`config.mk`:
```
export PLATFORM = ihp-sg13g2
export DESIGN_NAME = stepmotor_seq
export DESIGN_NICKNAME = d
export VERILOG_FILES = /design/src/rtl/stepmotor_seq.sv
export SDC_FILE = /design/constraint.sdc
export NUM_CORES = 1
export LEC_CHECK = 0
export ABC_AREA = 1
export BUFFER_PORTS_ARGS = -buffer_cell sg13g2_buf_2
export CELL_PAD_IN_SITES_DETAIL_PLACEMENT = 2
export CELL_PAD_IN_SITES_GLOBAL_PLACEMENT = 2
export CORE_UTILIZATION = 40
export DETAILED_ROUTE_END_ITERATION = 10
export PLACE_DENSITY = 0.88
export SLEW_MARGIN = 20
export SYNTH_ARGS = -nofsm -noshare
export SYNTH_HDL_FRONTEND = slang
export SYNTH_SLANG_ARGS = --single-unit
```
`constraint.sdc`:
```
create_clock -name clk -period 4.3 [get_ports clk]
set_clock_uncertainty 0.15 [all_clocks]
set_input_delay 0.43 -clock clk [delete_from_list [all_inputs] [get_ports clk]]
set_output_delay 0.43 -clock clk [all_outputs]
set_load 0.005 [all_outputs]
```
`src/rtl/stepmotor_seq.sv`:
```
// stepmotor_seq: counted-move sequencer for a 4-phase unipolar stepper.
// Accepts move commands (dir/steps/speed) on a valid/ready handshake, times each
// step, drives the L1..L4 coil pattern and tracks signed absolute position.
//
// Parameters:
//   BASE_TICKS  clk cycles per speed unit; step period = BASE_TICKS*(speed+1)
//   HOLD        1 = keep last coil pattern while idle, 0 = coils off while idle
//
// Ports:
//   clk, rst              clock, synchronous active-high reset
//   cmd_valid/cmd_ready   command handshake (ready only in IDLE)
//   cmd_dir               1 = forward (position +1, phase -1)
//   cmd_steps[15:0]       step count, 0 allowed
//   cmd_speed[2:0]        speed code, 0 fastest .. 7 slowest
//   abort                 stop the current move
//   pos_clr               clear position (wins over a coincident step)
//   coil[3:0]             L1L2L3L4 drive pattern
//   busy                  move in progress
//   done                  one-cycle pulse at the end of every accepted command
//   aborted               qualifies done: move ended by abort
//   position[15:0]        signed step position, wraps modulo 2^16
//
// Build option: define STEPSEQ_RAMP_EN for a trapezoidal speed ramp
// (moves start and end at speed 7). Without it every step uses the
// commanded speed and the ramp logic is not built.

module stepmotor_seq #(
    parameter int BASE_TICKS = 10,
    parameter bit HOLD       = 1'b1
) (
    input  logic        clk,
    input  logic        rst,
    input  logic        cmd_valid,
    output logic        cmd_ready,
    input  logic        cmd_dir,
    input  logic [15:0] cmd_steps,
    input  logic [2:0]  cmd_speed,
    input  logic        abort,
    input  logic        pos_clr,
    output logic [3:0]  coil,
    output logic        busy,
    output logic        done,
    output logic        aborted,
    output logic [15:0] position
);

    typedef enum logic [1:0] {
        IDLE = 2'd0,
        MOVE = 2'd1,
        FIN  = 2'd2
    } state_e;

    state_e      state_q, state_d;
    logic [15:0] timer_q, timer_d;
    logic [15:0] rem_q, rem_d;
    logic [1:0]  phase_q, phase_d;
    logic [15:0] pos_q, pos_d;
    logic        dir_q, dir_d;
    logic [2:0]  speed_q, speed_d;
    logic        abrt_q, abrt_d;
    logic [3:0]  coil_q, coil_d;
    logic        expire;
    logic        last_step;
`ifdef STEPSEQ_RAMP_EN
    logic [15:0] idx_q, idx_d;
`endif

    function automatic logic [3:0] pattern(input logic [1:0] ph);
        logic [3:0] p;
        unique case (ph)
            2'd0: p = 4'b1001;
            2'd1: p = 4'b0011;
            2'd2: p = 4'b0110;
            2'd3: p = 4'b1100;
            default: p = 4'b0000;
        endcase
        return p;
    endfunction

    // Timer reload value: one period minus the edge on which the step fires.
    function automatic logic [15:0] reload(input logic [2:0] code);
        return 16'(BASE_TICKS * (int'(code) + 1) - 1);
    endfunction

`ifdef STEPSEQ_RAMP_EN
    // Effective speed code for step k when `rest` steps follow it:
    // max(speed, 7 - min(k, rest)), floored at 0.
    function automatic logic [2:0] ramp_code(
        input logic [2:0]  s,
        input logic [15:0] k,
        input logic [15:0] rest
    );
        logic [15:0] d;
        logic [2:0]  r;
        d = (k < rest) ? k : rest;
        if (d >= 16'd7) begin
            r = s;
        end else begin
            r = 3'd7 - d[2:0];
            if (r < s) begin
                r = s;
            end
        end
        return r;
    endfunction
`endif

    assign expire    = (timer_q == 16'd0);
    assign last_step = (rem_q == 16'd1);

    always_comb begin
        state_d = state_q;
        timer_d = timer_q;
        rem_d   = rem_q;
        phase_d = phase_q;
        pos_d   = pos_q;
        dir_d   = dir_q;
        speed_d = speed_q;
        abrt_d  = abrt_q;
`ifdef STEPSEQ_RAMP_EN
        idx_d   = idx_q;
`endif

        unique case (state_q)
            IDLE: begin
                if (cmd_valid) begin
                    dir_d   = cmd_dir;
                    speed_d = cmd_speed;
                    rem_d   = cmd_steps;
                    abrt_d  = 1'b0;
`ifdef STEPSEQ_RAMP_EN
                    idx_d   = 16'd0;
                    timer_d = reload(ramp_code(cmd_speed, 16'd0,
                                               cmd_steps - 16'd1));
`else
                    timer_d = reload(cmd_speed);
`endif
                    if (cmd_steps == 16'd0) begin
                        state_d = FIN;
                    end else begin
                        state_d = MOVE;
                    end
                end
            end

            MOVE: begin
                // An abort landing on the final step's expiry lets the
                // move complete normally.
                if (abort && !(expire && last_step)) begin
                    state_d = FIN;
                    abrt_d  = 1'b1;
                end else if (!expire) begin
                    timer_d = timer_q - 16'd1;
                end else begin
                    if (dir_q) begin
                        phase_d = phase_q - 2'd1;
                        pos_d   = pos_q + 16'd1;
                    end else begin
                        phase_d = phase_q + 2'd1;
                        pos_d   = pos_q - 16'd1;
                    end
                    rem_d = rem_q - 16'd1;
`ifdef STEPSEQ_RAMP_EN
                    idx_d   = idx_q + 16'd1;
                    timer_d = reload(ramp_code(speed_q, idx_q + 16'd1,
                                               rem_q - 16'd2));
`else
                    timer_d = reload(speed_q);
`endif
                    if (last_step) begin
                        state_d = FIN;
                    end
                end
            end

            FIN: begin
                state_d = IDLE;
            end

            default: begin
                state_d = IDLE;
            end
        endcase

        if (pos_clr) begin
            pos_d = 16'd0;
        end

        // Coil is registered from next-state values so it changes on the
        // same edge as the phase, and reads 0000 out of reset.
        if (state_d == IDLE && !HOLD) begin
            coil_d = 4'b0000;
        end else begin
            coil_d = pattern(phase_d);
        end
    end

    always_ff @(posedge clk) begin
        if (rst) begin
            state_q <= IDLE;
            timer_q <= 16'd0;
            rem_q   <= 16'd0;
            phase_q <= 2'd0;
            pos_q   <= 16'd0;
            dir_q   <= 1'b0;
            speed_q <= 3'd0;
            abrt_q  <= 1'b0;
            coil_q  <= 4'b0000;
`ifdef STEPSEQ_RAMP_EN
            idx_q   <= 16'd0;
`endif
        end else begin
            state_q <= state_d;
            timer_q <= timer_d;
            rem_q   <= rem_d;
            phase_q <= phase_d;
            pos_q   <= pos_d;
            dir_q   <= dir_d;
            speed_q <= speed_d;
            abrt_q  <= abrt_d;
            coil_q  <= coil_d;
`ifdef STEPSEQ_RAMP_EN
            idx_q   <= idx_d;
`endif
        end
    end

    assign cmd_ready = (state_q == IDLE) && !rst;
    assign busy      = (state_q == MOVE);
    assign done      = (state_q == FIN);
    assign aborted   = (state_q == FIN) && abrt_q;
    assign coil      = coil_q;
    assign position  = pos_q;

endmodule

```
`ihp-sg13g2_excerpts/config.mk`:
```
# Excerpt of ihp-sg13g2/config.mk
# A value set with ?= is a default, which the design's own settings replace.
export DONT_USE_CELLS += \
sg13g2_lgcp_1 \
sg13g2_sighold \
sg13g2_slgcp_1 \
sg13g2_dfrbp_2
export CORE_MARGIN ?= 17.5
export PLACE_DENSITY ?= 0.65
export MIN_ROUTING_LAYER    ?= Metal2
export MAX_ROUTING_LAYER    ?= Metal5
```
`ihp-sg13g2_excerpts/tech.lef`:
```
# Excerpt of ihp-sg13g2/lef/sg13g2_tech.lef
LAYER Metal2
  TYPE ROUTING ;
  DIRECTION VERTICAL ;
  PITCH 0.48 ;
  WIDTH 0.20 ;
END Metal2
LAYER Metal3
  TYPE ROUTING ;
  DIRECTION HORIZONTAL ;
  PITCH 0.42 ;
  WIDTH 0.20 ;
END Metal3
LAYER Metal4
  TYPE ROUTING ;
  DIRECTION VERTICAL ;
  PITCH 0.48 ;
  WIDTH 0.20 ;
END Metal4
LAYER Metal5
  TYPE ROUTING ;
  DIRECTION HORIZONTAL ;
  PITCH 0.42 ;
  WIDTH 0.20 ;
END Metal5
# Excerpt of ihp-sg13g2/lef/sg13g2_stdcell.lef
SITE CoreSite
  CLASS CORE ;
  SIZE 0.48 BY 3.78 ;
END CoreSite
```
`ihp-sg13g2_excerpts/setRC.tcl`:
```
# Excerpt of ihp-sg13g2/setRC.tcl
# kohm/um and pF/um, for estimates until the routed wires are extracted.
set_layer_rc -layer Metal2 -resistance 2.53519E-03 -capacitance 1.69121E-04
set_layer_rc -layer Metal3 -resistance 1.54329E-03 -capacitance 1.82832E-04
set_layer_rc -layer Metal4 -resistance 6.31424E-04 -capacitance 1.66454E-04
set_layer_rc -layer Metal5 -resistance 6.84051E-04 -capacitance 8.57431E-05
set_wire_rc -signal -resistance 2.07259E-03 -capacitance 1.73072E-04
set_wire_rc -clock -resistance 2.48603E-03 -capacitance 1.44812E-04
```
`ihp-sg13g2_excerpts/cells.lib`:
```
/* Excerpt of the cell library that the flow read, with its values unchanged. Cells: for some kinds
   of gate, the type with the most instances after synthesis of run 1. It also covers part of the
   worst setup path after layout of run 1. Delay tables are given for some arcs of that path, cut to
   the rows and columns near its slews and loads. Further tables are examples, with their first few
   index points only. Other cells, attributes and tables are omitted. */
/* ihp-sg13g2/lib/sg13g2_stdcell_typ_1p20V_25C.lib */
library (sg13g2_stdcell_typ_1p20V_25C) {
  delay_model : table_lookup;
  capacitive_load_unit (1,pf);
  leakage_power_unit : "1pW";
  time_unit : "1ns";
  voltage_unit : "1V";
  input_threshold_pct_fall : 50;
  input_threshold_pct_rise : 50;
  nom_temperature : 25;
  nom_voltage : 1.2;
  output_threshold_pct_fall : 50;
  output_threshold_pct_rise : 50;
  slew_lower_threshold_pct_fall : 20;
  slew_lower_threshold_pct_rise : 20;
  slew_upper_threshold_pct_fall : 80;
  slew_upper_threshold_pct_rise : 80;
  operating_conditions (sg13g2_stdcell_typ_1p20V_25C) {
    process : 1;
    temperature : 25;
    voltage : 1.2;
  }
  power_lut_template (POWER_7x7ds1) {
    variable_1 : input_transition_time;
    variable_2 : total_output_net_capacitance;
  }
  lu_table_template (TIMING_DELAY_7x7ds1) {
    variable_1 : input_net_transition;
    variable_2 : total_output_net_capacitance;
  }
  power_lut_template (passive_POWER_7x1ds1) {
    variable_1 : input_transition_time;
  }
  cell (sg13g2_a21oi_1) {
    area : 9.072;
    cell_leakage_power : 114.477;
    pin (Y) {
      direction : "output";
      function : "!((A1*A2)+B1)";
      internal_power () {
        related_pin : "B1";
        rise_power (POWER_7x7ds1) {
          index_1 ("0.0186, 0.0966");
          index_2 ("0.001, 0.0234");
          values ( \
            "0.00220478, 0.00264468", \
            "0.00214634, 0.00240001" \
          );
        }
      }
    }
    pin (A1) {
      direction : "input";
      capacitance : 0.00301392;
    }
    pin (A2) {
      direction : "input";
      capacitance : 0.00304949;
    }
    pin (B1) {
      direction : "input";
      capacitance : 0.00287829;
    }
  }
  cell (sg13g2_buf_1) {
    area : 7.2576;
    pin (X) {
      direction : "output";
      function : "A";
      timing () {
        related_pin : "A";
        timing_sense : positive_unate;
        timing_type : combinational;
        cell_rise (TIMING_DELAY_7x7ds1) {
          index_1 ("0.0186, 0.0966, 0.174, 0.3294, 0.6408");
          index_2 ("0.0234, 0.039, 0.0648");
          values ( \
            "0.115315, 0.158891, 0.230819", \
            "0.149228, 0.192875, 0.26469", \
            "0.170779, 0.214343, 0.286279", \
            "0.202704, 0.246186, 0.317797", \
            "0.249008, 0.292117, 0.363637" \
          );
        }
      }
    }
    pin (A) {
      direction : "input";
      capacitance : 0.00226339;
    }
  }
  cell (sg13g2_dfrbpq_1) {
    area : 48.9888;
    cell_leakage_power : 510.516;
    pin (Q) {
      direction : "output";
      function : "IQ";
      timing () {
        related_pin : "CLK";
        timing_sense : non_unate;
        timing_type : rising_edge;
        cell_fall (TIMING_DELAY_7x7ds1) {
          index_1 ("0.0186, 0.0966, 0.174");
          index_2 ("0.0234, 0.039, 0.0648");
          values ( \
            "0.209118, 0.243731, 0.300859", \
            "0.246853, 0.281603, 0.338701", \
            "0.272107, 0.306819, 0.363899" \
          );
        }
      }
    }
    pin (CLK) {
      direction : "input";
      capacitance : 0.00276968;
      internal_power () {
        rise_power (passive_POWER_7x1ds1) {
          index_1 ("0.0186, 0.0966");
          values ( \
            "0.0110468, 0.0106605" \
          );
        }
      }
    }
    pin (D) {
      direction : "input";
      capacitance : 0.00141962;
    }
    pin (RESET_B) {
      direction : "input";
      capacitance : 0.00508666;
    }
    ff (IQ,IQN) {
      clear : "RESET_B'";
      clocked_on : "CLK";
      next_state : "D";
    }
  }
  cell (sg13g2_inv_1) {
    area : 5.4432;
    cell_leakage_power : 63.0032;
    pin (Y) {
      direction : "output";
      function : "!(A)";
    }
    pin (A) {
      direction : "input";
      capacitance : 0.00286745;
    }
  }
  cell (sg13g2_nand2_1) {
    area : 7.2576;
    cell_leakage_power : 81.2456;
    pin (Y) {
      direction : "output";
      function : "!(A*B)";
    }
    pin (A) {
      direction : "input";
      capacitance : 0.00288593;
    }
    pin (B) {
      direction : "input";
      capacitance : 0.00297812;
    }
  }
  cell (sg13g2_nand2b_2) {
    area : 14.5152;
    pin (Y) {
      direction : "output";
      function : "!(!A_N*B)";
      timing () {
        related_pin : "B";
        timing_sense : negative_unate;
        timing_type : combinational;
        cell_fall (TIMING_DELAY_7x7ds1) {
          index_1 ("0.0186, 0.0966");
          index_2 ("0.001, 0.0468, 0.078");
          values ( \
            "0.0274965, 0.129096, 0.195818", \
            "0.0485484, 0.170376, 0.237851" \
          );
        }
      }
    }
    pin (A_N) {
      direction : "input";
      capacitance : 0.00219968;
    }
    pin (B) {
      direction : "input";
      capacitance : 0.00561566;
    }
  }
  cell (sg13g2_nor3_2) {
    area : 16.3296;
    pin (Y) {
      direction : "output";
      function : "!(A+B+C)";
      timing () {
        related_pin : "A";
        timing_sense : negative_unate;
        timing_type : combinational;
        cell_rise (TIMING_DELAY_7x7ds1) {
          index_1 ("0.0186, 0.0966, 0.174");
          index_2 ("0.001, 0.0468, 0.078");
          values ( \
            "0.0698204, 0.274513, 0.411829", \
            "0.0948904, 0.301871, 0.439684", \
            "0.109775, 0.323608, 0.461461" \
          );
        }
      }
    }
    pin (A) {
      direction : "input";
      capacitance : 0.00575969;
    }
    pin (B) {
      direction : "input";
      capacitance : 0.0057518;
    }
    pin (C) {
      direction : "input";
      capacitance : 0.00557185;
    }
  }
  cell (sg13g2_o21ai_1) {
    area : 9.072;
    cell_leakage_power : 126.64;
    pin (Y) {
      direction : "output";
      function : "!((A1+A2)*B1)";
      timing () {
        related_pin : "A2";
        timing_sense : negative_unate;
        timing_type : combinational;
        cell_fall (TIMING_DELAY_7x7ds1) {
          index_1 ("0.0966, 0.174");
          index_2 ("0.001, 0.0234, 0.039");
          values ( \
            "0.0625656, 0.168741, 0.233757", \
            "0.0752713, 0.197652, 0.26575" \
          );
        }
      }
    }
    pin (A1) {
      direction : "input";
      capacitance : 0.00337155;
    }
    pin (A2) {
      direction : "input";
      capacitance : 0.0033406;
    }
    pin (B1) {
      direction : "input";
      capacitance : 0.00320963;
    }
  }
}
```
Use of the excerpt's cells after synthesis of run 1
Instances and area: a21oi_1 (count 74, area of all instances 671.3 µm²); nand2_1 (count 67, area of all instances 486.3 µm²); o21ai_1 (count 63, area of all instances 571.5 µm²); dfrbpq_1 (count 61, area of all instances 2988.3 µm²); inv_1 (count 48, area of all instances 261.3 µm²); buf_1 (count 18, area of all instances 130.6 µm²); nor3_2 (count 1, area of all instances 16.3 µm²); nand2b_2 (count 1, area of all instances 14.5 µm²); types not in the excerpt (23) (count 169, area of all instances 1754.3 µm²); all cells (count 502, area of all instances 6894.5 µm²).

Slew, load and delay along the final worst setup path of run 1
Extracted parasitics: loads include the wires, and delays are computed at the effective capacitance, not at the whole load.

Path kind: flip-flop to flip-flop. Clock arrival at the launching flip-flop: 0.3317 ns.

Arc by arc: dfrbpq_1 (timing arc CLK -> Q, transitions rise -> fall, wire delay to the input 0.0000 ns, input transition 0.0301 ns, output load 0.0283 pF, arc delay 0.2254 ns); nor3_2 (timing arc A -> Y, transitions fall -> rise, wire delay to the input 0.0002 ns, input transition 0.0924 ns, output load 0.0157 pF, arc delay 0.1600 ns); nand3_1 (timing arc A -> Y, transitions rise -> fall, wire delay to the input 0.0002 ns, input transition 0.1329 ns, output load 0.0151 pF, arc delay 0.1753 ns); nor2_2 (timing arc B -> Y, transitions fall -> rise, wire delay to the input 0.0001 ns, input transition 0.1579 ns, output load 0.0099 pF, arc delay 0.0979 ns); nand2_2 (timing arc A -> Y, transitions rise -> fall, wire delay to the input 0.0000 ns, input transition 0.0785 ns, output load 0.0148 pF, arc delay 0.0789 ns); nor2_2 (timing arc B -> Y, transitions fall -> rise, wire delay to the input 0.0002 ns, input transition 0.0630 ns, output load 0.0103 pF, arc delay 0.0743 ns); nand2_2 (timing arc A -> Y, transitions rise -> fall, wire delay to the input 0.0001 ns, input transition 0.0648 ns, output load 0.0089 pF, arc delay 0.0596 ns); nor2_2 (timing arc B -> Y, transitions fall -> rise, wire delay to the input 0.0001 ns, input transition 0.0451 ns, output load 0.0108 pF, arc delay 0.0699 ns); nand2b_2 (timing arc B -> Y, transitions rise -> fall, wire delay to the input 0.0001 ns, input transition 0.0639 ns, output load 0.0099 pF, arc delay 0.0617 ns); nor2_2 (timing arc B -> Y, transitions fall -> rise, wire delay to the input 0.0001 ns, input transition 0.0479 ns, output load 0.0125 pF, arc delay 0.0762 ns); nand2_2 (timing arc A -> Y, transitions rise -> fall, wire delay to the input 0.0001 ns, input transition 0.0706 ns, output load 0.0100 pF, arc delay 0.0642 ns); nor2_2 (timing arc B -> Y, transitions fall -> rise, wire delay to the input 0.0001 ns, input transition 0.0489 ns, output load 0.0202 pF, arc delay 0.1019 ns); nand4_1 (timing arc A -> Y, transitions rise -> fall, wire delay to the input 0.0001 ns, input transition 0.1014 ns, output load 0.0116 pF, arc delay 0.1731 ns); nand2_2 (timing arc A -> Y, transitions fall -> rise, wire delay to the input 0.0002 ns, input transition 0.1635 ns, output load 0.0156 pF, arc delay 0.0823 ns); nand2_2 (timing arc A -> Y, transitions rise -> fall, wire delay to the input 0.0001 ns, input transition 0.0648 ns, output load 0.0169 pF, arc delay 0.0792 ns); nor2_2 (timing arc B -> Y, transitions fall -> rise, wire delay to the input 0.0001 ns, input transition 0.1052 ns, output load 0.0415 pF, arc delay 0.1900 ns); buf_1 (timing arc A -> X, transitions rise -> rise, wire delay to the input 0.0008 ns, input transition 0.1870 ns, output load 0.0363 pF, arc delay 0.2089 ns); buf_1 (timing arc A -> X, transitions rise -> rise, wire delay to the input 0.0010 ns, input transition 0.1540 ns, output load 0.0313 pF, arc delay 0.1870 ns); buf_1 (timing arc A -> X, transitions rise -> rise, wire delay to the input 0.0005 ns, input transition 0.1339 ns, output load 0.0406 pF, arc delay 0.2074 ns); o21ai_1 (timing arc A2 -> Y, transitions rise -> fall, wire delay to the input 0.0001 ns, input transition 0.1706 ns, output load 0.0038 pF, arc delay 0.0899 ns); a21oi_1 (timing arc B1 -> Y, transitions fall -> rise, wire delay to the input 0.0000 ns, input transition 0.0622 ns, output load 0.0054 pF, arc delay 0.0863 ns).

Arrival: 2.8856 ns. Required time: 4.3554 ns. Setup slack: 1.4699 ns.

==> metrics.md, run 1 <==
| Metric | Value |
|---|---|
| Slew headroom | `83.7%` |
| Synth Flop Type | `dfrbpq_1` |
| Post-Syn Area | `0.00689 mm²` |
| VDD IR max | `approximately 5.0 mV` |
| Total track usage | `8.04%` |
| Initial DRT Pass Iterations | `4` |
| Count of different cell masters after synthesis | `31` |
| Via count | `3619` |
| Crit path max-delay family | `simple AND/OR/NAND/NOR gates` |
| Worst-Skew Late Latency | `0.34 ns` |
| Setup_tns | `0 ns` |
| Final GP Congestion | `0.476` |
| Dpl cells | `a little over 600` |
| First-pass GRT wire length | `25900 µm` |
| Metal4 wire len | `141 µm` |
| Top cells by area, synth | `dfrbpq_1 43%, a21oi_1 9.7%, o21ai_1 8.3%` |
| CP peak stage delay | `0.23 ns` |
| Top cell by count, worst path | `nor2_2` |
| Initial DRC count | `118` |
| PortBufs | `48` |
| Nets@finish | `about 660` |
| Switching share of power | `26.4%` |
| Final setup violating endpoints | `0` |
| Setup Fix Bufs, Post-CTS | `0` |
| Leak Pwr | `between 0.5 and 0.6 µW` |
| Metal3 WL post-DR | `~6400 µm` |
| Yosys reg bits | `around 60` |
| Min Tclk post-route | `2.83 ns` |
| Hold-fix buffers, CTS | `0` |
| CTS Sinks | `61` |
| Die height | `166 µm` |
| Slowest CP cell | `dfrbpq_1` |
| Final instance area | `0.00813 mm²` |
| CTS resizes | `0` |
| Synth top area share | `43.3%` |
| P_sw | `455 µW` |
| Status | `finished, violations left` |
| CP Capture Type | `register` |
| H-tree Lvls | `4` |
| Max Cap Violations | `0` |
| Max-fanout violation count | `1` |
| CP arrival | `between 2 and 3 ns` |
| Initial antenna violation count | `0` |
| Syn avg cell area | `13.7 µm²` |
| Crit path buf inv count | `3` |
| DR DRC count | `0` |
| Tapcell count | `0` |
| Final count of hold timing violations | `0` |
| WL per Instance | `24.9 µm` |
| Share of post-route cells with drive strength above 1 | `around 14%` |
| Ports | `49` |
| Top-count cell post-synth | `a21oi_1` |
| Path category of the worst min-delay check | `reg -> reg` |
| Critical path required time | `4.36 ns` |
| Worst-path clk slew | `0.03 ns` |
| Post-synthesis cell count | `between 500 and 600` |
| Area delta synth->final | `17.9%` |
| Flop pwr share | `52.2%` |
| CP Cell Sequence | `nor3_2, nand3_1, nor2_2, nand2_2, nor2_2, nand2_2, nor2_2, nand2b_2, nor2_2, nand2_2, nor2_2, nand4_1, nand2_2, nand2_2, nor2_2, buf_1, buf_1, buf_1, o21ai_1, a21oi_1` |
| Hold WS | `about 0.15 ns` |
| Wl on Metal2 | `9220 µm` |
| ANT cells | `0` |
| Cell row count | `34` |
| CP startpoint kind | `register` |
| Via density | `5.73` |
| CORE AREA | `0.0168 mm²` |
| Starting Density | `just over 40%` |
| Placement Cell Area | `about 0.0077 mm²` |
| Logic pwr share | `between 20% and 30%` |
| Crit Path Max Fanout | `8` |
| CTS Buffer Depth | `2` |
| Largest net degree at the start of global routing | `17` |
| Measured slew at the worst slew-check pin | `0.409 ns` |
| CTS tree | `done` |
| Fin crit share | `65.8%` |
| Max Slew Vio Count | `0` |
| Pwr Density | `212 mW/mm²` |
| CTS buffer count | `17` |
| Critical path class | `reg -> reg` |
| Commonest cells post-synth | `74 x a21oi_1, 67 x nand2_1, 63 x o21ai_1` |
| Clock share of power | `around a quarter` |
| Total internal power | `1270 µW` |
| Routed WL | `about 16000 µm` |
| Power, Total | `1720 µW` |
| Non-Filler Instances | `between 600 and 700` |
| Failing checks | `max-fanout violations` |
| Post-DP HPWL | `12200 µm` |
| Antenna-violating nets left | `0` |
| Synth area leader | `dfrbpq_1` |
| Root buf cell | `buf_4` |
| Chip width | `~170 µm` |
| Maximum achievable frequency | `353 MHz` |
| Synth warn | `1` |
| Vias in the first global route | `3970` |
| RSZ-0062 raised after global routing | `no` |
| Die area | `between 0.02 and 0.03 mm²` |
| Sequential area share after synthesis | `43.3%` |
| Grt ovf | `0` |
==> placed cells by master, fill, tap and decap left out, types with 2 or more instances in the layout <==
cell type	netlist	routed
a21oi_1	74	74
nand2_1	67	67
o21ai_1	63	63
dfrbpq_1	61	61
tiehi	1	61
inv_1	48	51
buf_2	3	48
nor2_1	38	38
buf_1	18	27
xnor2_1	25	25
nand3_1	18	18
buf_8	3	16
nor3_1	12	12
nor2_2	10	10
nand2_2	9	9
nand2b_1	9	9
nor2b_1	7	7
a22oi_1	7	7
nor4_1	5	5
xor2_1	5	5
nand4_1	4	4
inv_2	3	3
a21o_1	3	3
or2_1	2	2
==> kinds of logic after synthesis <==
kind of cell	Yosys count	share of synthesized area, %
simple gates	185	22.6
compound gates	148	19.9
xor+xnor	30	6.32
other cells	1	0.105
buf+inv	77	7.79
flops	61	43.3
==> flip-flops by register name (all words and copies together), names as in the netlist <==
signal	cells
position	16
speed_q	3
rem_q	16
phase_q	2
dir_q	1
timer_q	16
coil	4
abrt_q	1
state_q	2
==> power groups by stage <==
stage	logic, µW	registers (µW)	clock network [µW]
floorplan	282	890	0
global placement	344	902	0
detailed placement	362	905	0
CTS	367	899	465
global route	418	906	494
finish	368	899	455
==> routing by layer <==
metal   part of all wire (%)  GRT usage (%)
Metal2                    59           22.0
Metal3                    40           11.5
Metal4                  0.90              0
Metal5                 0.045              0
==> metrics by stage <==
stage | util, % | worst slack [ns]
final | 48.4 | 1.47
after floorplan | - | 2.23
after global placement | 46.0 | 1.69
after detailed placement | 46.0 | 1.50
after CTS | 48.4 | 1.45
after global routing | 48.4 | 1.13
==> worst paths after layout <==
kind | start | end | slack [ns] | depth (start not counted)
hold / removal | timer_q[14] | timer_q[14] | 0.15 | 2
hold reg to reg | timer_q[14] | timer_q[14] | 0.15 | 2
setup / recovery | timer_q[0] | position[14] | 1.47 | 20
setup reg to reg | timer_q[0] | position[14] | 1.47 | 20
==> worst register-to-register path, stage by stage (launching register included) <==
cell and delay (ns):
dfrbpq_1 0.23, nor3_2 0.16, nand3_1 0.18, nor2_2 0.10, nand2_2 0.08, nor2_2 0.07, nand2_2 0.06, nor2_2 0.07
nand2b_2 0.06, nor2_2 0.08, nand2_2 0.06, nor2_2 0.10, nand4_1 0.17, nand2_2 0.08, nand2_2 0.08, nor2_2 0.19
buf_1 0.21, buf_1 0.19, buf_1 0.21, o21ai_1 0.09, a21oi_1 0.09
==> area by class of cell <==
class,count,area (µm²)
Timing Repair Buffer,75,631
Inverter,52,294
Fill cell,1169,8650
Multi-Input combinational cell,363,3360
Tie cell,61,443
Clock buffer,17,392
Sequential cell,61,2990
Clock inverter,3,16.3
(Power assumes the default switching activity.)
==> run 2, diff against run 1 <==
CORE_UTILIZATION = 34   (was 40)
PLACE_DENSITY = 0.8   (was 0.88)
clock period = 2.6 ns   (was 4.3 ns; I/O delays follow)
==> metrics.md, run 2 (synthesized netlist as in run 1, its figures left out) <==
| Metric | Value |
|---|---|
| FF/Latch Area | `0.00299 mm²` |
| Largest net degree at the start of global routing | `17` |
| Failing checks | `max-fanout violations` |
| Final instance area | `0.00875 mm²` |
| Worst-path clk slew | `0.03 ns` |
| Via density | `5.60` |
| Ports | `49` |
| Post-DP HPWL | `12600 µm` |
| Area delta synth->final | `26.8%` |
| Switching share of power | `24.6%` |
| Die area | `0.0315 mm²` |
| Antenna-violating nets left | `0` |
| VDD IR max | `about 13 mV` |
| Status | `finished, violations left` |
| Min Tclk post-route | `2.46 ns` |
| Chip width | `around 180 µm` |
| Tapcell count | `0` |
| Placement Cell Area | `0.00774 mm²` |
| Total internal power | `2600 µW` |
| Fin crit share | `between 90 and 100%` |
| CP Cell Sequence | `nor3_2, nand3_1, nor2_2, nand2_2, nor2_2, nand2_2, nor2_2, nand2b_2, nor2_2, nand2_2, nor2_2, nand4_1, nand2_2, nand2_2, nand2_2, inv_2, nor2_2, buf_2, buf_8, o21ai_1, a21oi_1` |
| Critical path required time | `2.61 ns` |
| Vias in the first global route | `slightly below 4000` |
| Clock share of power | `37.2%` |
| Starting Density | `34.7%` |
| Initial DRC count | `125` |
| Root buf cell | `buf_8` |
| Grt ovf | `0` |
| Flop pwr share | `43.1%` |
| FILL cells | `approximately 1400` |
| Max Cap Violations | `0` |
| First-pass GRT wire length | `26100 µm` |
| CTS Sinks | `61` |
| CTS buffer count | `17` |
| Worst-Skew Late Latency | `0.29 ns` |
| Max Slew Vio Count | `0` |
| CORE AREA | `0.0199 mm²` |
| PortBufs | `48` |
| Critical path class | `reg -> reg` |
| P_sw | `851 µW` |
| Via count | `between 3000 and 4000` |
| Pre-CTS setup slack | `-0.0300 ns` |
| Nets@finish | `680` |
| Dpl cells | `615` |
| Non-Filler Instances | `656` |
| Routed WL | `16800 µm` |
| H-tree Lvls | `4` |
| Leak Pwr | `0.727 µW` |
| Commonest non-fill, non-tap cell in the layout | `a21oi_1` |
| Path category of the worst min-delay check | `in -> reg` |
| Final setup violating endpoints | `0` |
| Area of the multi-input gates | `0.00337 mm²` |
| Measured slew at the worst slew-check pin | `0.335 ns` |
| Final GP Congestion | `roughly 0.47` |
| CTS tree | `done` |
| Slew headroom | `between 80% and 90%` |
| Initial antenna violation count | `0` |
| Share of post-route cells with drive strength above 1 | `15.5%` |
| Cell row count | `37` |
| Fin worst setup slack | `roughly 0.14 ns` |
| Total track usage | `about 7.3%` |
| CP startpoint kind | `register` |
| Crit Path Max Fanout | `8` |
| Power, Total | `3450 µW` |
| Max-fanout violation count | `1` |
| CP peak stage delay | `between 0.2 and 0.25 ns` |
| Commonest non-fill, non-tap cells in the layout | `74 x a21oi_1, 66 x nand2_1, 63 x o21ai_1` |
| DR DRC count | `0` |
| Logic pwr share | `about a fifth` |
| ANT cells | `0` |
| Pwr Density | `a little under 400 mW/mm²` |
| Maximum achievable frequency | `407 MHz` |
| CP arrival | `2.47 ns` |
| Final count of hold timing violations | `0` |
| Setup_tns | `0 ns` |
| WL per Instance | `25.5 µm` |
| Slowest CP cell | `dfrbpq_1` |
| CTS Buffer Depth | `2` |
| Die height | `about 180 µm` |
| CP Capture Type | `register` |
| Initial DRT Pass Iterations | `4` |
[run 2: cell count changes in the layout (fill, tap and decap cells not counted), sizes merged]
cell,delta
buf,+24
[run 2: final cells by class]
type,count,share of cell area [%]
multi-input cells,363,38.5
flip-flops and latches,61,34.2
repair buffers,99,10.1
clock buffers,17,8.57
tie cells,61,5.06
inverters,52,3.36
clock inverters,3,0.187
[run 2: stage by stage]
step	hold slack (ns)	util [%]
after global routing	0.0438	44.0
after floorplan	0.121	-
final	0.0400	44.0
after global placement	0.138	39.0
after CTS	0.0295	42.9
after detailed placement	0.138	39.0
[run 2: path summary, 6_finish.rpt]
check	startpoint	end	slack (ns)	depth (start not counted)
worst max-delay path	timer_q[0]	rem_q[3]	0.14	21
worst min-delay path	abort	abrt_q	0.04	3
worst max register to register	timer_q[0]	rem_q[3]	0.14	21
worst min register to register	timer_q[10]	timer_q[10]	0.14	2
[run 2: per-layer routing]
metal / routed length (µm) / global-route usage, % / share of wire (%) / vias up
Metal5: 2 / 0 / 0.012 / -
Metal4: 370 / 0.0287 / 2.2 / 2
Metal3: 6640 / 10.6 / 40 / 56
Metal2: 9730 / 19.4 / 58 / 1661
Metal1: - / - / - / 1953
[run 2: repair_timing]
action,4_1_cts,5_1_grt
gates cloned,0,0
hold buffers,0,0
setup endpoints to repair,21,45
pin swaps,1,10
gates resized for setup,2,12
setup buffers,2,19
endpoints found under the hold margin,0,0
[run 2: critical path: cells and delay by family (launching register included)]
kind            cells  cell delay [ns]
flops               1             0.23
buf+inv             3             0.26
compound gates      2             0.16
simple gates       16             1.54
[run 2: power groups by stage]
stage / combinational (µW) / sequential, µW / clock, µW
finish: 682 / 1490 / 1280
global route: 775 / 1500 / 1340
CTS: 616 / 1490 / 1300
detailed placement: 605 / 1500 / 0
global placement: 577 / 1490 / 0
floorplan: 466 / 1470 / 0
